--- config.mk ---
export PLATFORM = asap7
export DESIGN_NAME = mem_req_arbiter
export DESIGN_NICKNAME = d
export VERILOG_FILES = /design/src/rtl/mem_arb_pkg.sv /design/src/rtl/rr_pick2.sv /design/src/rtl/mem_req_arbiter.sv
export SDC_FILE = /design/constraint.sdc
export NUM_CORES = 1
export LEC_CHECK = 0
export ABC_AREA = 1
export BUFFER_PORTS_ARGS = -buffer_cell BUFx3_ASAP7_75t_R
export CORE_UTILIZATION = 53
export CORNER = BC
export CTS_BUF_LIST = BUFx4_ASAP7_75t_R BUFx8_ASAP7_75t_R
export CTS_CLUSTER_SIZE = 8
export DETAILED_ROUTE_END_ITERATION = 10
export GPL_ROUTABILITY_DRIVEN = 0
export GPL_TIMING_DRIVEN = 0
export PLACE_DENSITY = 0.83
export SLEW_MARGIN = 30
export SYNTH_ARGS = -nofsm -noshare
export SYNTH_HDL_FRONTEND = slang
export SYNTH_SLANG_ARGS = --single-unit
--- constraint.sdc ---
# times in ps, capacitances in fF
create_clock -name clk -period 230 [get_ports clk]
set_clock_uncertainty 20 [all_clocks]
set_input_delay 46 -clock clk [delete_from_list [all_inputs] [get_ports clk]]
set_output_delay 46 -clock clk [all_outputs]
set_load 0.5 [all_outputs]
--- src/rtl/mem_arb_pkg.sv ---
// mem_arb_pkg: shared types and constants for the two-client SDRAM request arbiter.
package mem_arb_pkg;

  localparam int NUM_CLIENTS = 2;

  typedef enum logic [1:0] {
    IDLE,
    ISSUE,
    WAIT
  } arb_state_t;

  typedef logic client_id_t;

endpackage

--- src/rtl/rr_pick2.sv ---
// rr_pick2: combinational two-way round-robin picker; on a tie the client that did not win last goes.
module rr_pick2
  import mem_arb_pkg::*;
(
  input  logic [NUM_CLIENTS-1:0] req,
  input  client_id_t             last,
  output client_id_t             gnt_id,
  output logic                   valid
);

  always_comb begin
    valid  = |req;
    gnt_id = req[1];
    if (&req) gnt_id = ~last;
  end

endmodule

--- src/rtl/mem_req_arbiter.sv ---
// mem_req_arbiter: two-client round-robin front end for the SDRAM driver, one transaction in flight.
// Optional watchdog on the completion wait: define MEM_REQ_ARBITER_TIMEOUT_EN.
//   state | meaning
//   IDLE  | waiting for mem_rdy and at least one client request
//   ISSUE | single cycle: r/w strobe to driver, grant pulse to owner
//   WAIT  | strobes low, address/data held, waiting for mem_cplt
module mem_req_arbiter
  import mem_arb_pkg::*;
#(
  parameter int ADDR_WIDTH     = 24,
  parameter int DATA_WIDTH     = 16,
  parameter int TIMEOUT_CYCLES = 1024
) (
  input  logic                  clk,
  input  logic                  rst_n,
  input  logic                  c0_req,
  input  logic                  c0_we,
  input  logic [ADDR_WIDTH-1:0] c0_addr,
  input  logic [DATA_WIDTH-1:0] c0_wdata,
  output logic                  c0_gnt,
  output logic                  c0_done,
  output logic [DATA_WIDTH-1:0] c0_rdata,
  input  logic                  c1_req,
  input  logic                  c1_we,
  input  logic [ADDR_WIDTH-1:0] c1_addr,
  input  logic [DATA_WIDTH-1:0] c1_wdata,
  output logic                  c1_gnt,
  output logic                  c1_done,
  output logic [DATA_WIDTH-1:0] c1_rdata,
  output logic [ADDR_WIDTH-1:0] mem_addr,
  output logic [DATA_WIDTH-1:0] mem_data_in,
  output logic                  mem_r_en,
  output logic                  mem_w_en,
  input  logic [DATA_WIDTH-1:0] mem_data_out,
  input  logic                  mem_rdy,
  input  logic                  mem_cplt,
  output logic                  timeout_err
);

  arb_state_t            state;
  client_id_t            owner;
  client_id_t            rr_last;
  client_id_t            pick_id;
  logic                  pick_valid;
  logic                  we_q;
  logic                  sel_we;
  logic [ADDR_WIDTH-1:0] sel_addr;
  logic [DATA_WIDTH-1:0] sel_wdata;
  logic                  wd_expire;

  rr_pick2 u_pick (
    .req    ({c1_req, c0_req}),
    .last   (rr_last),
    .gnt_id (pick_id),
    .valid  (pick_valid)
  );

  assign sel_we    = pick_id ? c1_we    : c0_we;
  assign sel_addr  = pick_id ? c1_addr  : c0_addr;
  assign sel_wdata = pick_id ? c1_wdata : c0_wdata;

  always_ff @(posedge clk or negedge rst_n) begin
    if (!rst_n) begin
      state       <= IDLE;
      owner       <= 1'b0;
      rr_last     <= 1'b1;
      we_q        <= 1'b0;
      mem_addr    <= '0;
      mem_data_in <= '0;
      mem_r_en    <= 1'b0;
      mem_w_en    <= 1'b0;
      c0_gnt      <= 1'b0;
      c1_gnt      <= 1'b0;
      c0_done     <= 1'b0;
      c1_done     <= 1'b0;
      c0_rdata    <= '0;
      c1_rdata    <= '0;
    end else begin
      mem_r_en <= 1'b0;
      mem_w_en <= 1'b0;
      c0_gnt   <= 1'b0;
      c1_gnt   <= 1'b0;
      c0_done  <= 1'b0;
      c1_done  <= 1'b0;
      case (state)
        IDLE: begin
          if (mem_rdy && pick_valid) begin
            owner       <= pick_id;
            we_q        <= sel_we;
            mem_addr    <= sel_addr;
            mem_data_in <= sel_wdata;
            mem_w_en    <= sel_we;
            mem_r_en    <= ~sel_we;
            c0_gnt      <= (pick_id == 1'b0);
            c1_gnt      <= (pick_id == 1'b1);
            state       <= ISSUE;
          end
        end
        ISSUE: begin
          rr_last <= owner;
          state   <= WAIT;
        end
        WAIT: begin
          // a watchdog expiry completes the transaction but leaves rdata untouched
          if (mem_cplt || wd_expire) begin
            c0_done <= (owner == 1'b0);
            c1_done <= (owner == 1'b1);
            if (mem_cplt && !we_q) begin
              if (owner) c1_rdata <= mem_data_out;
              else       c0_rdata <= mem_data_out;
            end
            state <= IDLE;
          end
        end
        default: state <= IDLE;
      endcase
    end
  end

`ifdef MEM_REQ_ARBITER_TIMEOUT_EN
  logic [15:0] wd_cnt;

  assign wd_expire = (state == WAIT) && !mem_cplt &&
                     (wd_cnt + 16'd1 == 16'(TIMEOUT_CYCLES));

  always_ff @(posedge clk or negedge rst_n) begin
    if (!rst_n) begin
      wd_cnt      <= '0;
      timeout_err <= 1'b0;
    end else begin
      if (state == ISSUE)     wd_cnt <= '0;
      else if (state == WAIT) wd_cnt <= wd_cnt + 16'd1;
      if (wd_expire) timeout_err <= 1'b1;
    end
  end
`else
  logic unused_timeout;
  assign unused_timeout = ^TIMEOUT_CYCLES;
  assign wd_expire      = 1'b0;
  assign timeout_err    = 1'b0;
`endif

endmodule
--- asap7_excerpts/config.mk ---
# Excerpt of asap7/config.mk
# A value set with ?= is a default, which the design's own settings replace.
export DONT_USE_CELLS          = *x1p*_ASAP7* *xp*_ASAP7*
export DONT_USE_CELLS          += SDF* ICG*
export MIN_ROUTING_LAYER       ?= M2
export MIN_CLK_ROUTING_LAYER   ?= M4
export MAX_ROUTING_LAYER       ?= M7
--- asap7_excerpts/tech.lef ---
# Excerpt of asap7/lef/asap7_tech_1x_201209.lef
LAYER M2
  TYPE ROUTING ;
  DIRECTION HORIZONTAL ;
  WIDTH 0.018 ;
  PITCH 0.045 0.036 ;
END M2
LAYER M3
  TYPE ROUTING ;
  DIRECTION VERTICAL ;
  PITCH 0.036 ;
  WIDTH 0.018 ;
END M3
LAYER M4
  TYPE ROUTING ;
  DIRECTION HORIZONTAL ;
  PITCH 0.048 ;
  WIDTH 0.024 ;
END M4
LAYER M5
  TYPE ROUTING ;
  DIRECTION VERTICAL ;
  PITCH 0.048 ;
  WIDTH 0.024 ;
END M5
LAYER M6
  TYPE ROUTING ;
  DIRECTION HORIZONTAL ;
  PITCH 0.064 ;
  WIDTH 0.032 ;
END M6
LAYER M7
  TYPE ROUTING ;
  DIRECTION VERTICAL ;
  PITCH 0.064 ;
  WIDTH 0.032 ;
  TYPE ROUTING ;
  DIRECTION VERTICAL ;
END M7
# Excerpt of asap7/lef/asap7sc7p5t_28_R_1x_220121a.lef
SITE asap7sc7p5t
  CLASS CORE ;
  SIZE 0.054 BY 0.270 ;
END asap7sc7p5t
--- asap7_excerpts/setRC.tcl ---
# Excerpt of asap7/setRC.tcl
# Resistance in kohm and capacitance in fF, per um of wire. Final timing uses extracted values instead.
set_layer_rc -layer M2 -resistance 4.62311E-02 -capacitance 1.84542E-01
set_layer_rc -layer M3 -resistance 3.63251E-02 -capacitance 1.53955E-01
set_layer_rc -layer M4 -resistance 2.03083E-02 -capacitance 1.89434E-01
set_layer_rc -layer M5 -resistance 1.93005E-02 -capacitance 1.71593E-01
set_layer_rc -layer M6 -resistance 1.18619E-02 -capacitance 1.76146E-01
set_layer_rc -layer M7 -resistance 1.25311E-02 -capacitance 1.47030E-01
set_wire_rc -signal -resistance 3.23151E-02 -capacitance 1.73323E-01
set_wire_rc -clock -resistance 5.13971E-02 -capacitance 1.44549E-01
--- asap7_excerpts/cells.lib ---
/* Parts of the Liberty data used for synthesis and timing (excerpt, values as in the source).
   Cells: for some kinds of gate, the type with the most total area after synthesis of the first
   run. It also covers part of the worst setup path after synthesis of the first run. Some of that
   path's arcs have their delay table, in full. Units and nominal conditions, the same in each file,
   are given once. Everything else is left out. */
/* asap7/lib/NLDM/asap7sc7p5t_INVBUF_RVT_FF_nldm_220122.lib.gz */
library (asap7sc7p5t_INVBUF_RVT_FF_nldm_211120) {
  delay_model : table_lookup;
  capacitive_load_unit (1,ff);
  leakage_power_unit : "1pW";
  time_unit : "1ps";
  voltage_unit : "1V";
  nom_temperature : 0;
  nom_voltage : 0.77;
  operating_conditions (PVT_0P77V_0C) {
    process : 1;
    temperature : 0;
    voltage : 0.77;
  }
  lu_table_template (delay_template_7x7_x1) {
    variable_1 : input_net_transition;
    variable_2 : total_output_net_capacitance;
  }
  cell (INVx1_ASAP7_75t_R) {
    area : 0.04374;
    leakage_power () {
      value : 32.6162;
    }
    pin (Y) {
      direction : output;
      function : "!A";
      max_capacitance : 46.08;
    }
    pin (A) {
      direction : input;
      capacitance : 0.683716;
      rise_capacitance : 0.683678;
      fall_capacitance : 0.683716;
    }
  }
  cell (INVx2_ASAP7_75t_R) {
    area : 0.05832;
    pin (Y) {
      direction : output;
      function : "!A";
      max_capacitance : 92.16;
      timing () {
        related_pin : "A";
        timing_sense : negative_unate;
        timing_type : combinational;
        cell_rise (delay_template_7x7_x1) {
          index_1 ("5, 10, 20, 40, 80, 160, 320");
          index_2 ("1.44, 2.88, 5.76, 11.52, 23.04, 46.08, 92.16");
          values ( \
            "4.89116, 6.83512, 10.7036, 18.2808, 33.4802, 63.7118, 124.294", \
            "6.27745, 8.52927, 12.3304, 19.9639, 35.1223, 65.3697, 125.889", \
            "8.25895, 11.2629, 15.8389, 23.4689, 38.5453, 68.7406, 129.233", \
            "10.978, 14.9511, 21.1601, 30.3434, 45.7047, 75.9444, 136.188", \
            "14.7425, 20.1642, 28.4331, 40.8575, 59.4439, 89.9515, 150.031", \
            "20.3441, 27.3995, 38.5863, 55.3843, 80.322, 117.479, 178.268", \
            "28.7247, 38.2065, 52.6754, 75.2637, 109.333, 159.068, 234.122" \
          );
        }
      }
    }
    pin (A) {
      direction : input;
      capacitance : 1.32045;
      rise_capacitance : 1.31949;
      fall_capacitance : 1.32045;
    }
  }
}
/* asap7/lib/NLDM/asap7sc7p5t_OA_RVT_FF_nldm_211120.lib.gz */
library (asap7sc7p5t_OA_RVT_FF_nldm_211120) {
  cell (OAI21x1_ASAP7_75t_R) {
    area : 0.11664;
    leakage_power () {
      value : 91.5746;
    }
    pin (Y) {
      direction : output;
      function : "(!A1 * !A2) + (!B)";
      max_capacitance : 46.08;
    }
    pin (A1) {
      direction : input;
      capacitance : 1.23921;
      rise_capacitance : 1.23921;
      fall_capacitance : 1.22492;
    }
    pin (A2) {
      direction : input;
      capacitance : 1.07892;
      rise_capacitance : 1.07761;
      fall_capacitance : 1.07892;
    }
    pin (B) {
      direction : input;
      capacitance : 1.37889;
      rise_capacitance : 1.37827;
      fall_capacitance : 1.37889;
    }
  }
}
/* asap7/lib/NLDM/asap7sc7p5t_SIMPLE_RVT_FF_nldm_211120.lib.gz */
library (asap7sc7p5t_SIMPLE_RVT_FF_nldm_250407) {
  lu_table_template (delay_template_7x7) {
    variable_1 : input_net_transition;
    variable_2 : total_output_net_capacitance;
  }
  cell (NAND2x1_ASAP7_75t_R) {
    area : 0.08748;
    cell_leakage_power : 73.0228;
    leakage_power () {
      value : 73.0228;
    }
    pin (Y) {
      direction : output;
      function : "(!A) + (!B)";
      max_capacitance : 46.08;
    }
    pin (A) {
      direction : input;
      capacitance : 1.07898;
      rise_capacitance : 1.07898;
      fall_capacitance : 1.04531;
    }
    pin (B) {
      direction : input;
      capacitance : 1.08055;
      rise_capacitance : 1.07894;
      fall_capacitance : 1.08055;
    }
  }
  cell (NAND3x2_ASAP7_75t_R) {
    area : 0.2916;
    pin (Y) {
      direction : output;
      function : "(!A) + (!B) + (!C)";
      max_capacitance : 92.16;
      timing () {
        related_pin : "A";
        timing_sense : negative_unate;
        timing_type : combinational;
        cell_rise (delay_template_7x7) {
          index_1 ("5, 10, 20, 40, 80, 160, 320");
          index_2 ("1.44, 2.88, 5.76, 11.52, 23.04, 46.08, 92.16");
          values ( \
            "7.392, 9.57676, 13.6905, 21.5681, 37.0275, 67.7513, 129.097", \
            "8.98486, 11.1313, 15.2641, 23.216, 38.7518, 69.5128, 130.896", \
            "11.4915, 14.1875, 18.5609, 26.5269, 42.152, 73.013, 134.404", \
            "15.1197, 18.5901, 24.2868, 33.3329, 49.006, 79.9478, 141.451", \
            "20.6419, 25.1216, 32.5925, 44.3889, 62.7977, 93.9274, 155.492", \
            "29.4331, 35.2642, 44.9796, 60.3432, 84.5317, 121.562, 183.823", \
            "43.946, 51.5119, 64.055, 84.3568, 116.005, 164.605, 239.102" \
          );
        }
      }
    }
    pin (A) {
      direction : input;
      capacitance : 2.8911;
      rise_capacitance : 2.88096;
      fall_capacitance : 2.8911;
    }
    pin (B) {
      direction : input;
      capacitance : 2.82094;
      rise_capacitance : 2.82094;
      fall_capacitance : 2.73117;
    }
    pin (C) {
      direction : input;
      capacitance : 2.6173;
      rise_capacitance : 2.6173;
      fall_capacitance : 2.52003;
    }
  }
  cell (NOR2x1_ASAP7_75t_R) {
    area : 0.08748;
    cell_leakage_power : 45.8729;
    leakage_power () {
      value : 45.8729;
    }
    pin (Y) {
      direction : output;
      function : "(!A * !B)";
      max_capacitance : 46.08;
    }
    pin (A) {
      direction : input;
      capacitance : 1.08944;
      rise_capacitance : 1.05275;
      fall_capacitance : 1.08944;
    }
    pin (B) {
      direction : input;
      capacitance : 1.10419;
      rise_capacitance : 1.10419;
      fall_capacitance : 1.10223;
    }
  }
  cell (NOR2x2_ASAP7_75t_R) {
    area : 0.1458;
    pin (Y) {
      direction : output;
      function : "(!A * !B)";
      max_capacitance : 92.16;
      timing () {
        related_pin : "B";
        timing_sense : negative_unate;
        timing_type : combinational;
        cell_fall (delay_template_7x7) {
          index_1 ("5, 10, 20, 40, 80, 160, 320");
          index_2 ("1.44, 2.88, 5.76, 11.52, 23.04, 46.08, 92.16");
          values ( \
            "5.86813, 7.70801, 11.1926, 17.9782, 31.4243, 58.2218, 111.784", \
            "7.20706, 9.18673, 12.7118, 19.545, 33.0224, 59.8424, 113.377", \
            "8.93499, 11.553, 15.7468, 22.679, 36.2024, 63.0602, 116.682", \
            "11.2469, 14.6501, 20.1329, 28.7236, 42.6161, 69.531, 123.135", \
            "14.3224, 18.793, 26.023, 37.358, 54.6758, 82.4575, 136.105", \
            "18.4472, 24.3319, 33.7411, 48.7668, 71.5415, 106.529, 162.142", \
            "23.7494, 31.6237, 44.0818, 63.6772, 93.9787, 140.067, 210.148" \
          );
        }
      }
    }
    pin (A) {
      direction : input;
      capacitance : 2.10831;
      rise_capacitance : 2.03878;
      fall_capacitance : 2.10831;
    }
    pin (B) {
      direction : input;
      capacitance : 2.22658;
      rise_capacitance : 2.22658;
      fall_capacitance : 2.22236;
    }
  }
}
/* asap7/lib/NLDM/asap7sc7p5t_SEQ_RVT_FF_nldm_220123.lib */
library (asap7sc7p5t_SEQ_RVT_FF_nldm_220123) {
  cell (DFFASRHQNx1_ASAP7_75t_R) {
    area : 0.37908;
    leakage_power () {
      value : 190.671;
    }
    pin (QN) {
      direction : output;
      function : "IQN";
      max_capacitance : 46.08;
    }
    pin (CLK) {
      direction : input;
      capacitance : 0.503152;
      rise_capacitance : 0.503152;
      fall_capacitance : 0.502958;
    }
    pin (D) {
      direction : input;
      capacitance : 0.623429;
      rise_capacitance : 0.623429;
      fall_capacitance : 0.620511;
    }
    pin (RESETN) {
      direction : input;
      capacitance : 0.802909;
      rise_capacitance : 0.802909;
      fall_capacitance : 0.800303;
    }
    pin (SETN) {
      direction : input;
      capacitance : 1.16446;
      rise_capacitance : 1.16211;
      fall_capacitance : 1.16446;
    }
    ff (IQN,IQNN) {
      clear : "!SETN";
      clocked_on : "CLK";
      next_state : "!D";
      preset : "!RESETN";
    }
  }
}
=== After elaboration in Yosys (flattened, before gate mapping) ===
Index checks and enable logic that the tools add are counted.

* Bits in latches: 0
* Register bits after elaboration: 83
* ROM bits: 0
* Word-level logic and storage cells: 51
* Memories kept: 0
* Bits in writable memories: 0

* Add/sub/neg operators: 0
* Multipliers: 0
* Eq/ne operators: 4
* Div/mod/pow operators: 0
* Reductions and logical operators: 10
* Shifts and indexed selects: 0
* Bitwise gates (word level): 4
* Magnitude comparators: 0
* Multiplexer cells: 19

{| class="wikitable"
|+ Operators with widths
! kind !! count
|-
| two-way mux 24 bit || 1
|-
| two-way mux 16 bit || 1
|-
| two-way mux 1 bit || 14
|-
| AND reduction 4 bit || 2
|-
| one-hot mux 2 bit (3 select lines) || 1
|-
| AND reduction 2 bit || 3
|-
| two-way mux 2 bit || 2
|-
| inequality test 2 bit, second input constant || 2
|-
| NOT 1 bit || 4
|-
| equality test 2 x 1 -> 1 bit, second input constant || 1
|-
| equality test 2 bit, second input constant || 1
|-
| logical AND 1 bit || 2
|-
| logical NOT 2 bit || 1
|-
| OR reduction 2 bit || 1
|-
| logical NOT 1 bit || 1
|}

=== Logic depth before layout (Yosys ltp) ===
Gate-level depths: netlist of the first run.

* Depth in word-level cells: 6
* Mapped depth: 6
* Mapped depth without buffers: 5

=== By module ===
From an unflattened synthesis of the first run, not the netlist that was laid out.

* Cells, all modules: 486
* Area total of the unflattened synthesis: 69.576 µm²

{| class="wikitable"
|+ Modules (own cells, without submodules)
! module !! seq. area each (µm²) !! area each (µm²) !! cells an instance !! instances
|-
| mem_req_arbiter || 31.464 || 69.313 || 483 || 1
|-
| rr_pick2 || 0.000 || 0.262 || 3 || 1
|}

=== Worst setup path before layout of the first run ===
OpenSTA, ideal clock, no wires.

* Kind: register -> register
* Start: reg state[0]
* End: reg c0_rdata[10]
* Clock period less this slack: 186.7 ps
* Arrival: 151.7 ps
* Slack: 43.3 ps
* Stages on the path, launching flop included: 7
* Path through: DFFASRHQNx1 INVx2 NOR2x2 NAND3x2 BUFx6f OAI21x1 NAND2x1

* Cells in the longest elaborated chain, start to end: 2

{| class="wikitable"
|+ RTL lines
! what !! RTL line !! RTL
|-
| start: declaration || mem_req_arbiter.sv:40 || <nowiki>arb_state_t state;</nowiki>
|-
| start signal: assignment || mem_req_arbiter.sv:64 || <nowiki>state <= IDLE;</nowiki>
|-
| start signal: assignment || mem_req_arbiter.sv:96 || <nowiki>state <= ISSUE;</nowiki>
|-
| start signal: assignment || mem_req_arbiter.sv:101 || <nowiki>state <= WAIT;</nowiki>
|-
| equality test 2 bit || mem_req_arbiter.sv:85 || <nowiki>case (state)</nowiki>
|-
| AND reduction 4 bit (no source line) || - ||
|-
| end signal: assignment || mem_req_arbiter.sv:110 || <nowiki>else c0_rdata <= mem_data_out;</nowiki>
|-
| end: declaration || mem_req_arbiter.sv:22 || <nowiki>output logic [DATA_WIDTH-1:0] c0_rdata,</nowiki>
|}

Every way passes these cells.
A chain may end at the register's enable or synchronous reset.

=== Final worst setup path of the first run ===
* Start: reg state[1]
* End: reg mem_data_in[6]

* Cells in the longest elaborated chain, start to end: 2

{| class="wikitable"
|+ RTL lines
! what !! RTL line !! RTL
|-
| logical NOT 2 bit || mem_req_arbiter.sv:85 ||
|-
| AND reduction 2 bit (no source line) || - ||
|-
| end signal: assignment || mem_req_arbiter.sv:91 || <nowiki>mem_data_in <= sel_wdata;</nowiki>
|-
| end: declaration || mem_req_arbiter.sv:31 || <nowiki>output logic [DATA_WIDTH-1:0] mem_data_in,</nowiki>
|}

Every way passes these cells.

=== Use of the excerpt's cells after synthesis of the first run ===
{| class="wikitable"
|+ Cells by type
! library cell !! count !! area (µm²)
|-
| DFFASRHQNx1 || 83 || 31.464
|-
| OAI21x1 || 117 || 13.647
|-
| NAND2x1 || 78 || 6.823
|-
| NOR2x1 || 43 || 3.762
|-
| INVx1 || 82 || 3.587
|-
| NAND3x2 || 3 || 0.875
|-
| NOR2x2 || 3 || 0.437
|-
| INVx2 || 4 || 0.233
|-
| types not in the excerpt (11) || 69 || 8.806
|-
| total || 482 || 69.634
|}

=== Slew, load and delay along the worst setup path after synthesis of the first run ===
OpenSTA, ideal clock, no wires.

* Kind: register -> register
* Clock arrival at the launching flip-flop: 0.0 ps

{| class="wikitable"
|+ Arc by arc
! library cell !! pins !! edge in and out !! input transition (ps) !! fanout !! load capacitance (fF) !! cell delay (ps) !! arrival at the output (ps)
|-
| DFFASRHQNx1 || CLK->QN || rise->fall || 0.0 || 4 || 6.18 || 56.0 || 56.0
|-
| INVx2 || A->Y || fall->rise || 42.4 || 2 || 3.31 || 16.2 || 72.2
|-
| NOR2x2 || B->Y || rise->fall || 19.7 || 2 || 5.78 || 15.7 || 87.9
|-
| NAND3x2 || A->Y || fall->rise || 26.8 || 7 || 7.80 || 23.5 || 111.3
|-
| BUFx6f || A->Y || rise->rise || 33.7 || 10 || 10.78 || 22.0 || 133.3
|-
| OAI21x1 || A2->Y || rise->fall || 14.8 || 1 || 1.05 || 8.4 || 141.8
|-
| NAND2x1 || A->Y || fall->rise || 13.0 || 1 || 0.62 || 10.0 || 151.7
|}

* Arrival: 151.7 ps
* Required time: 195.0 ps
* Slack: 43.3 ps

==> results.md, run 1 <==
- Status: finished clean
- Width of the die: ~13 um
- Area growth from synthesis to layout: 44.83%
- FF-to-FF End: mem_data_in[6]
- Launch point of the worst reg-to-reg path: state[1]
- Post-DP HPWL: between 1 and 1.5 mm
- Post-route ant nets: 0
- Synth Cell Area: around 70 um2
- Fin util: 0.7805
- M3 wire len: about 800 um
- Worst Hold Endpoint: we_q
- Synth top area cells: DFFASRHQNx1 (45%), OAI21x1 (20%), NAND2x1 (9.8%), NAND3x1 (7.4%), NOR2x1 (5.4%)
- Worst slew pin tran: approximately 200 ps
- HP Class: in2reg
- DR vias: about 5600
- Vias per cell: between 5 and 6
- IO Count: 183
- Die Span Y: roughly 13 um
- Most frequent cells in the layout: BUFx3 (189), BUFx2 (119), OAI21x1 (117)
- Hold Buf Count CTS: slightly above 100
- Root Buffer: BUFx4
- Drt pass-1 iters: 5
- Starting density of the core: 0.5389
- Synth Register Bits: 83
- Die area: about 180 um2
- Post-layout min period: ~220 ps
- Clock Sinks: a little over 80
- DRC Markers: 0
- Fillers: ~650
- Unrepaired setup endpoints after global routing: false
- Post-synth cell types: 19
- Max Cap Viol: 0
- Fraction of layout cells with a size suffix above 1: 0.3995
- WL final: between 1.5 and 2 mm
- Largest area contributor in the netlist: DFFASRHQNx1
- Slew Limit Fails: 0
- Yosys warnings: 1
- Largest net degree at the start of global routing: 84
- CP max-delay cell: DFFASRHQNx1
- Static leakage: 0.04984 uW
- Fin. Hold Viols: 0
- DR WL M4: 196 um
- Num CTS Buffers: 9
- Cell Count, Final, Fillers Out: 950
- # diodes: 0
- Synth top area share: 0.4518
- Fmax: about 4600 MHz
- Pwr Density: ~28000 nW/um2
- Post-Route Setup TNS: 0 ps
- Reg area: 31.46 um2
- WL/cell: around 1.7 um
- Clk Latency, worst-skew pair: roughly 47 ps
- Total core area: 129.2 um2
- # port buffers: between 150 and 200
- Area occupied by multi-input gates: about 31 um2
- Register area share after synthesis: 0.4518
- Remaining global-route overflow: 0
- DRC marker count from the first detailed-route iteration: 77
- Vias in the first global route: roughly 5700
- TritonCTS clock tree: built
- Worst VDD drop: between 9 and 10 mV
- First-pass GRT wire length: around 2.7 mm
- Syn Area/Cell: 0.1445 um2
- Overall Global Routing Usage: 0.1139
- Setup CP Type: reg2reg
- Max-Slew Margin vs Limit: 0.3603
- Setup Viol. Count Final: 0
- Post-CTS sizing: 0
- Startpoint types: register
- Post-Place Cells: approximately 830
- R2r setup slk: roughly 11 ps
- Clk buf depth: 2
- Crit path largest cell delay: 62 ps
- CP required: 244 ps
- WHS: ~2.4 ps
- WHS Path Cells: 5
- CP cell instances: NAND2x1, NOR2x1, INVx2, BUFx2, NAND2x1, OAI21x1, BUFx2
- # H-tree levels: 3
- Nets: 965
- CP Max Fanout: 10
- Crit. End Element: register
- Row cnt: between 40 and 50
- M2 wire length: approximately 530 um
- Setup repair bufs after CTS: 0
- Most common cell after layout, fill and taps aside: BUFx3
- Fin crit share: 0.9509
- Worst EP arrival: between 200 and 250 ps
- Clk pin slew, worst setup/hold paths: roughly 18 ps
- Syn Inst Count: 482
- Hold wc startpoint: c0_we
- FF-to-FF path depth: 7
-- metal layers --
layer	vias to the layer above	part of all wire	track usage
M6	0	0	0
M2	3016	0.33	0.2289
M4	105	0.12	0.05369
M3	373	0.50	0.2334
M1	2155	-	-
M7	-	0	0
M5	0	0.055	0.04316
-- cell families (layout without fill, tap and decap cells) --
| kind of cell | Yosys count | after routing | share of synthesized area |
|---|---|---|---|
| AND/OR/NAND/NOR | 161 | 161 | 0.2471 |
| other | 2 | 84 | 0.001256 |
| buffers and inverters | 117 | 419 | 0.1007 |
| flip-flops | 83 | 83 | 0.4518 |
| AO/OA/AOI/OAI | 119 | 119 | 0.1991 |
-- layout make-up --
class                           count  area share
Clock inverter                      2    0.001157
Inverter                           87     0.03860
Timing Repair Buffer              286      0.2329
Tap cell                           84     0.02429
Buffer                             30     0.03094
Multi-Input combinational cell    280      0.3081
Sequential cell                    83      0.3120
Clock buffer                       14     0.01561
Tie cell                           84     0.03643
-- registers in the layout (all words and copies together), names as in the netlist --
register     cells
c1_rdata        16
rr_last          1
mem_w_en         1
we_q             1
c1_gnt           1
c0_gnt           1
c0_done          1
c1_done          1
mem_data_in     16
mem_addr        24
owner            1
state            2
c0_rdata        16
mem_r_en         1
-- where the power goes --
group / switching, uW / internal (uW) / leakage, uW / total (uW)
Combinational: 830 / 743 / 0.0392 / 1570
Sequential: 81.1 / 854 / 0.00934 / 935
Clock: 178 / 166 / 0.00128 / 343
-- worst max-delay path: cells and delay by family (launching register included) --
family | cells | cell delay, ps
flip-flops | 1 | 62
AND/OR/NAND/NOR | 3 | 52
buffers and inverters | 3 | 60
AO/OA/AOI/OAI | 1 | 8
-- stage by stage --
step,total power (uW),setup slack (ps),area (um2)
after detailed placement,2370,29.63,91.50
after global routing,2958,3.752,100.9
after global placement,2351,31.81,91.50
after floorplan,1843,43.27,73.22
final,2851,11.29,100.9
after CTS,2855,12.01,100.7
-- worst max path at each step --
stage	slack, ps	cells past startpoint	startpoint	end
floorplan	43	6	state[0]	c0_rdata[10]
global placement	32	7	c0_req	mem_data_in[5]
detailed placement	30	6	state[1]	mem_addr[16]
CTS	12	7	state[1]	mem_addr[16]
global route	4	7	state[1]	mem_data_in[6]
finish	11	7	state[1]	mem_data_in[6]
-- cell usage after synthesis (all sizes together) --
cell	n
AND2	2
AOI21	1
NAND3	35
TIEHI	1
NAND2	78
BUF	30
INV	87
DFFASRHQN	83
NOR2	46
TIELO	1
OA21	1
OAI21	117
Note: power is estimated with default switching activity, not from simulation.
==> inputs of run 2 (changes only) <==
--- a/config.mk
+++ b/config.mk
@@ -7,14 +7,13 @@
 export LEC_CHECK = 0
 export ABC_AREA = 1
 export BUFFER_PORTS_ARGS = -buffer_cell BUFx3_ASAP7_75t_R
-export CORE_UTILIZATION = 53
+export CORE_UTILIZATION = 35
 export CORNER = BC
 export CTS_BUF_LIST = BUFx4_ASAP7_75t_R BUFx8_ASAP7_75t_R
 export CTS_CLUSTER_SIZE = 8
 export DETAILED_ROUTE_END_ITERATION = 10
 export GPL_ROUTABILITY_DRIVEN = 0
 export GPL_TIMING_DRIVEN = 0
-export PLACE_DENSITY = 0.83
 export SLEW_MARGIN = 30
 export SYNTH_ARGS = -nofsm -noshare
 export SYNTH_HDL_FRONTEND = slang
==> results.md, run 2 (synthesis results as in run 1) <==
- Max Cap Viol: 0 (unchanged)
- DR vias: 5868 (+3.9%)
- Remaining global-route overflow: 0 (unchanged)
- WL/cell: 1.679 um (-0.73%)
- Post-route ant nets: 0 (unchanged)
- # H-tree levels: 3 (unchanged)
- Clk pin slew, worst setup/hold paths: 20 ps (+2 ps)
- Vias per cell: 5.653 (-4.9%)
- WL final: 1.743 mm (+8.5%)
- CP cell instances: NAND2x1, NOR2x1, INVx2, BUFx2, NAND2x1, OAI21x1, BUFx2
- Critical Path Start: state[1]
- Setup CP Type: reg2reg
- Worst Path Buf+Inv: 3 (unchanged)
- Most frequent cells in the layout: BUFx3 (189), BUFx2 (189), OAI21x1 (117)
- Hold Buf Count CTS: 173 (+68%)
- IO Count: 183 (unchanged)
- Worst EP arrival: 236 ps (+3 ps)
- Setup repair bufs after CTS: 0 (unchanged)
- # port buffers: 181 (unchanged)
- Net Switching: 1120 uW (+2.9%)
- Row cnt: 51 (+21%)
- Max FFs per register: 24 (unchanged)
- DRC Markers: 0 (unchanged)
- Unrepaired setup endpoints after global routing: false
- # diodes: 0 (unchanged)
- Sw Ratio: 0.3936 (+0.01167)
- Top reg by flops: mem_addr
- Vias in the first global route: 6093 (+6.3%)
- Nets: 1035 (+7.3%)
- CP max-delay cell: DFFASRHQNx1
- Static leakage: 0.05264 uW (+5.6%)
- Fin. Hold Viols: 0 (unchanged)
- Fin crit share: 0.9583 (+0.007392)
- Area growth from synthesis to layout: 52.55%
- Fmax: 4537 MHz (-0.77%)
- CP required: 246 ps (+2 ps)
- Worst setup path end: mem_data_in[5]
- CP Depth: 7 (unchanged)
- Worst VDD drop: 5.052 mV (-44%)
- DRC marker count from the first detailed-route iteration: 97 (+26%)
- Status: finished clean
- CP delay by family, top: flip-flops
- CP Max Fanout: 10 (unchanged)
- Crit. End Element: register
- Num CTS Buffers: 9 (unchanged)
- R2r setup slk: 10 ps (-2 ps)
- Fraction of layout cells with a size suffix above 1: 0.4444 (+0.04491)
- Fillers: 1022 (+58%)
- Worst Slack Setup Final: 9.586 ps (-1.700 ps)
- Overall Global Routing Usage: 0.08548 (-0.02838)
- Gate power share: 0.562 (+0.010)
- Clock Sinks: 83 (unchanged)
- Pre-CTS WS: 27.85 ps (-1.781 ps)
- Post-CTS sizing: 0 (unchanged)
- Worst slew pin tran: 210.4 ps (+5.655 ps)
- FF-to-FF path depth: 7 (unchanged)
- Root Buffer: BUFx4
- Post-DP HPWL: 1.259 mm (+5.9%)
- Fin area: 106.2 um2 (+5.3%)
- Setup Viol. Count Final: 0 (unchanged)
- Die area: 259.4 um2 (+43%)
- Width of the die: 16.11 um (+20%)
- TritonCTS clock tree: built
- HP Class: in2reg
- Post-layout min period: 220.4 ps (+1.700 ps)
- Clk buf depth: 2 (unchanged)
- Starting density of the core: 0.3602 (-0.1787)
- Pwr Density: 26790 nW/um2 (-5.2%)
- Share of power burned in registers: 0.327 (about the same)
- Clock Power Share: 0.110 (-0.010)
- First-pass GRT wire length: 2.893 mm (+8.8%)
- WHS: 2.553 ps (+0.1993 ps)
- Max-Slew Margin vs Limit: 0.3426 (-0.01767)
- Slew Limit Fails: 0 (unchanged)
- Die Span Y: 16.11 um (+20%)
- Startpoint types: register
- Clk Latency, worst-skew pair: 48 ps (about the same)
- Drt pass-1 iters: 3 (-2)
- Launch point of the worst reg-to-reg path: state[1]
- FF-to-FF End: mem_data_in[5]
- Crit path largest cell delay: 62 ps (about the same)
- Post-Route Setup TNS: 0 ps (unchanged)
- Largest net degree at the start of global routing: 84 (unchanged)
- Placed Area: 92.03 um2 (+0.57%)
- Power Internal: 1725 uW (-2.1%)
- Total core area: 193.3 um2 (+50%)
run 2: worst min path at each step:
stage / from / cells past startpoint / end / slack (ps)
final: c0_addr[23] / 4 / mem_addr[23] / 3
after global routing: c0_addr[11] / 4 / mem_addr[11] / 0.4
after CTS: c0_wdata[11] / 4 / mem_data_in[11] / -0.3
after detailed placement: c0_rdata[4] / 3 / c0_rdata[4] / 26
after global placement: c0_rdata[6] / 3 / c0_rdata[6] / 26
after floorplan: rst_n / 0 / rr_last / 0.2
run 2: stage by stage:
step | utilization | cells | power [uW]
after floorplan | - | 564 | 1843
after global placement | 0.4760 | 847 | 2367
after detailed placement | 0.4760 | 847 | 2379
final | 0.5495 | 1038 | 2846
after CTS | 0.5487 | 1036 | 2867
after global routing | 0.5495 | 1038 | 2970
run 2: power groups by stage:
stage | sequential (uW) | combinational, uW | clock [uW]
floorplan | 939 | 904 | 0
global placement | 948 | 1420 | 0
detailed placement | 950 | 1430 | 0
CTS | 933 | 1610 | 323
global route | 942 | 1690 | 338
finish | 932 | 1600 | 313
run 2: worst register-to-register path, delay by kind of cell (launching register included):
family	cells	stage delay [ps]
DFF	1	62
buffers and inverters	3	62
AOI/OAI and AO/OA	1	7
and+or+nand+nor	3	57
run 2: final cells by class:
cell class,instances,area [um2],area share
plain buffers,30,3.120,0.02937
inverters,87,3.893,0.03665
multi-input cells,280,31.07,0.2925
clock inverters,7,0.5249,0.004941
flip-flops and latches,83,31.46,0.2962
tie cells,84,3.674,0.03459
repair buffers,356,28.59,0.2691
clock buffers,9,0.9185,0.008647
well taps,102,2.974,0.02800
run 2: metal layers:
metal,GRT usage,routed length (um),vias up
M7,0,0,-
M6,0,0,0
M5,0.03502,96,0
M4,0.03645,179,97
M3,0.1678,834,339
M2,0.1813,632,3136
M1,-,-,2296
==> inputs of run 3 (changes only) <==
--- a/config.mk
+++ b/config.mk
@@ -17,4 +17,6 @@
 export SLEW_MARGIN = 30
 export SYNTH_ARGS = -nofsm -noshare
 export SYNTH_HDL_FRONTEND = slang
+export SYNTH_HIERARCHICAL = 1
+export SYNTH_MINIMUM_KEEP_SIZE = 0
 export SYNTH_SLANG_ARGS = --single-unit
==> results.md, run 3 <==
- Status: finished clean
- Setup repair bufs after CTS: 0 (unchanged)
- Overall Global Routing Usage: 0.07876 (-0.006719)
- FF-to-FF End: mem_addr[19]
- Fin util: 0.5280 (-0.02149)
- Post-DP HPWL: 1.259 mm (about the same)
- CP Max Fanout: 10 (unchanged)
- Clk Latency, worst-skew pair: 48 ps (about the same)
- CP max-delay cell: DFFASRHQNx1
- Remaining global-route overflow: 0 (unchanged)
- Fraction of the mapped netlist area in compound gates: 0.1970 (-0.002138)
- Clk buf depth: 2 (unchanged)
- Static leakage: 0.05290 uW (+0.50%)
- Clk pin slew, worst setup/hold paths: 19 ps (about the same)
- WL final: 1.629 mm (-6.5%)
- Synth top area share: 0.4522 (about the same)
- # H-tree levels: 3 (unchanged)
- FF-to-FF path depth: 8 (+1)
- Crit. End Element: register
- DR vias: 5455 (-7.0%)
- Worst VDD drop: 6.238 mV (+23%)
- Row cnt: 51 (unchanged)
- Synth Register Bits: 83 (unchanged)
- HP Class: in2reg
- IO Count: 183 (unchanged)
- Startpoint types: register
- Root Buffer: BUFx4
- Setup Viol. Count Final: 0 (unchanged)
- Post-synth cell types: 23 (+4)
- Reg area: 31.46 um2 (unchanged)
- Top-count cell post-synth: AOI21x1
- Crit path largest cell delay: 47 ps (-16 ps)
- Starting density of the core: 0.3599 (about the same)
- Drt pass-1 iters: 4 (+1)
- Fin. Hold Viols: 0 (unchanged)
- Post-Route Setup TNS: 0 ps (unchanged)
- Slew Limit Fails: 0 (unchanged)
- Die Span Y: 16.10 um (about the same)
- Hold wc startpoint: c0_wdata[13]
- Nets: 975 (-5.8%)
- Worst slew pin tran: 96.77 ps (-113.6 ps)
- Critical Path Start: rr_last
- Launch point of the worst reg-to-reg path: rr_last
- Tot Pwr: 2773 uW (-2.6%)
- Share of synthesized cell area in full adder, half adder and majority cells: 0 (unchanged)
- Fraction of layout cells with a size suffix above 1: 0.4526 (+0.008127)
- R2r setup slk: 16 ps (+6 ps)
- DRC marker count from the first detailed-route iteration: 73 (-25%)
- CP required: 244 ps (-2 ps)
- Vias in the first global route: 5645 (-7.4%)
- Fin area: 102.1 um2 (-3.9%)
- Placed Area: 91.97 um2 (about the same)
- # diodes: 0 (unchanged)
- Clock Sinks: 83 (unchanged)
- Syn Inst Count: 486 (+0.83%)
- Post-synth top flop: DFFASRHQNx1
- TritonCTS clock tree: built
- Max FFs per register: 24 (unchanged)
- Post-layout min period: 214.2 ps (-6.168 ps)
- Synth top area cells: DFFASRHQNx1 (45%), AOI21x1 (14%), NAND3x1 (7.1%), NOR2x1 (5.8%), AND2x2 (5.5%)
- Post-route ant nets: 0 (unchanged)
- Area occupied by multi-input gates: 31.01 um2 (-0.19%)
- Width of the die: 16.10 um (about the same)
- Post-CTS sizing: 0 (unchanged)
- Top reg by flops: mem_addr
- WL/cell: 1.667 um (-0.71%)
- Fmax: 4668 MHz (+2.9%)
- Max-Slew Margin vs Limit: 0.6976 (+0.3550)
- Unrepaired setup endpoints after global routing: false
- # port buffers: 181 (unchanged)
- CP delay by family, top: buffers and inverters
- Most common cell after layout, fill and taps aside: BUFx3
- Worst Path Buf+Inv: 5 (+2)
- Yosys warnings: 33 (+32)
- Area growth from synthesis to layout: 46.71%
- DRC Markers: 0 (unchanged)
- Die area: 259.2 um2 (about the same)
- Most frequent cells in the layout: BUFx3 (184), BUFx2 (126), AOI21x1 (84)
- WHS Path Cells: 4 (unchanged)
- Num CTS Buffers: 9 (unchanged)
- Max Cap Viol: 0 (unchanged)
- Fillers: 1021 (-0.098%)
- Total core area: 193.3 um2 (unchanged)
- Async S/R FF share, synth: 1.000 (unchanged)
- Worst EP arrival: 228 ps (-8 ps)
- CP cell instances: INVx1, AOI21x1, BUFx2, INVx2, BUFx2, AOI21x1, BUFx2, AOI21x1
- Combinational family with the most area after synthesis: simple AND/OR/NAND/NOR gates
- Largest net degree at the start of global routing: 84 (unchanged)
- Largest area contributor in the netlist: DFFASRHQNx1
- Register area share after synthesis: 0.4522 (about the same)
- Post-Place Cells: 851 (+0.47%)
- Pwr Density: 27160 nW/um2 (+1.4%)
- First-pass GRT wire length: 2.659 mm (-8.1%)
- Fin crit share: 0.9315 (-0.02682)
- Post-synthesis xor/xnor area fraction: 0 (unchanged)
- Top cells by count, synth: AOI21x1 (84), DFFASRHQNx1 (83), INVx1 (82)
- Setup CP Type: reg2reg
- Post-synthesis simple-gate area fraction: 0.2487 (+0.001674)
- Syn Area/Cell: 0.1432 um2 (-0.91%)
- Worst Hold Endpoint: mem_data_in[13]
- Synth Cell Area: 69.58 um2 (about the same)
- Hold Buf Count CTS: 105 (-39%)
- Vias per cell: 5.583 (-1.2%)
- Cell Count, Final, Fillers Out: 977 (-5.9%)
==> run 3: per-layer routing <==
layer / GRT usage / wire (um) / share of wire
M5: 0.03188 / 91 / 0.056
M2: 0.1633 / 588 / 0.36
M7: 0 / 0 / 0
M6: 0 / 0 / 0
M3: 0.1527 / 766 / 0.47
M4: 0.04021 / 183 / 0.11
==> run 3: final cells by class <==
| class | count | area share |
|---|---|---|
| Timing Repair Buffer | 292 | 0.2393 |
| Clock inverter | 4 | 0.003142 |
| Tap cell | 102 | 0.02914 |
| Inverter | 88 | 0.03871 |
| Multi-Input combinational cell | 283 | 0.3038 |
| Sequential cell | 83 | 0.3082 |
| Tie cell | 84 | 0.03599 |
| Clock buffer | 11 | 0.01171 |
| Buffer | 30 | 0.03000 |
==> run 3: cells by family (layout without fill, tap and decap cells) <==
logic type | count (synthesis) | after routing
flops | 83 | 83
other cells | 2 | 84
buf+inv | 118 | 425
compound gates | 118 | 118
simple gates | 165 | 165
==> run 3: how the worst max path moves through the flow <==
stage                      to  depth (start not counted)
6_report         mem_addr[19]                          8
5_1_grt          mem_addr[19]                          8
4_1_cts        mem_data_in[2]                          8
3_5_place_dp   mem_data_in[3]                          8
3_3_place_gp   mem_data_in[3]                          8
2_1_floorplan    c0_rdata[10]                          6
==> run 3: worst register-to-register path, delay by kind of cell, from the launching register on <==
kind	cells	stage delay, ps
buf+inv	5	102
flops	1	47
compound gates	3	32
==> run 3: power breakdown <==
part           switching [uW]  total [uW]  internal [uW]
clock                     191         325            133
combinational             792        1500            706
sequential               82.5         950            868
==> run 3: per-stage QoR <==
stage	hold WS, ps	setup WS (ps)
global route	1.381	9.056
floorplan	0.2083	50.02
CTS	0.07756	16.25
finish	1.928	15.75
detailed placement	25.81	20.35
global placement	25.63	21.00
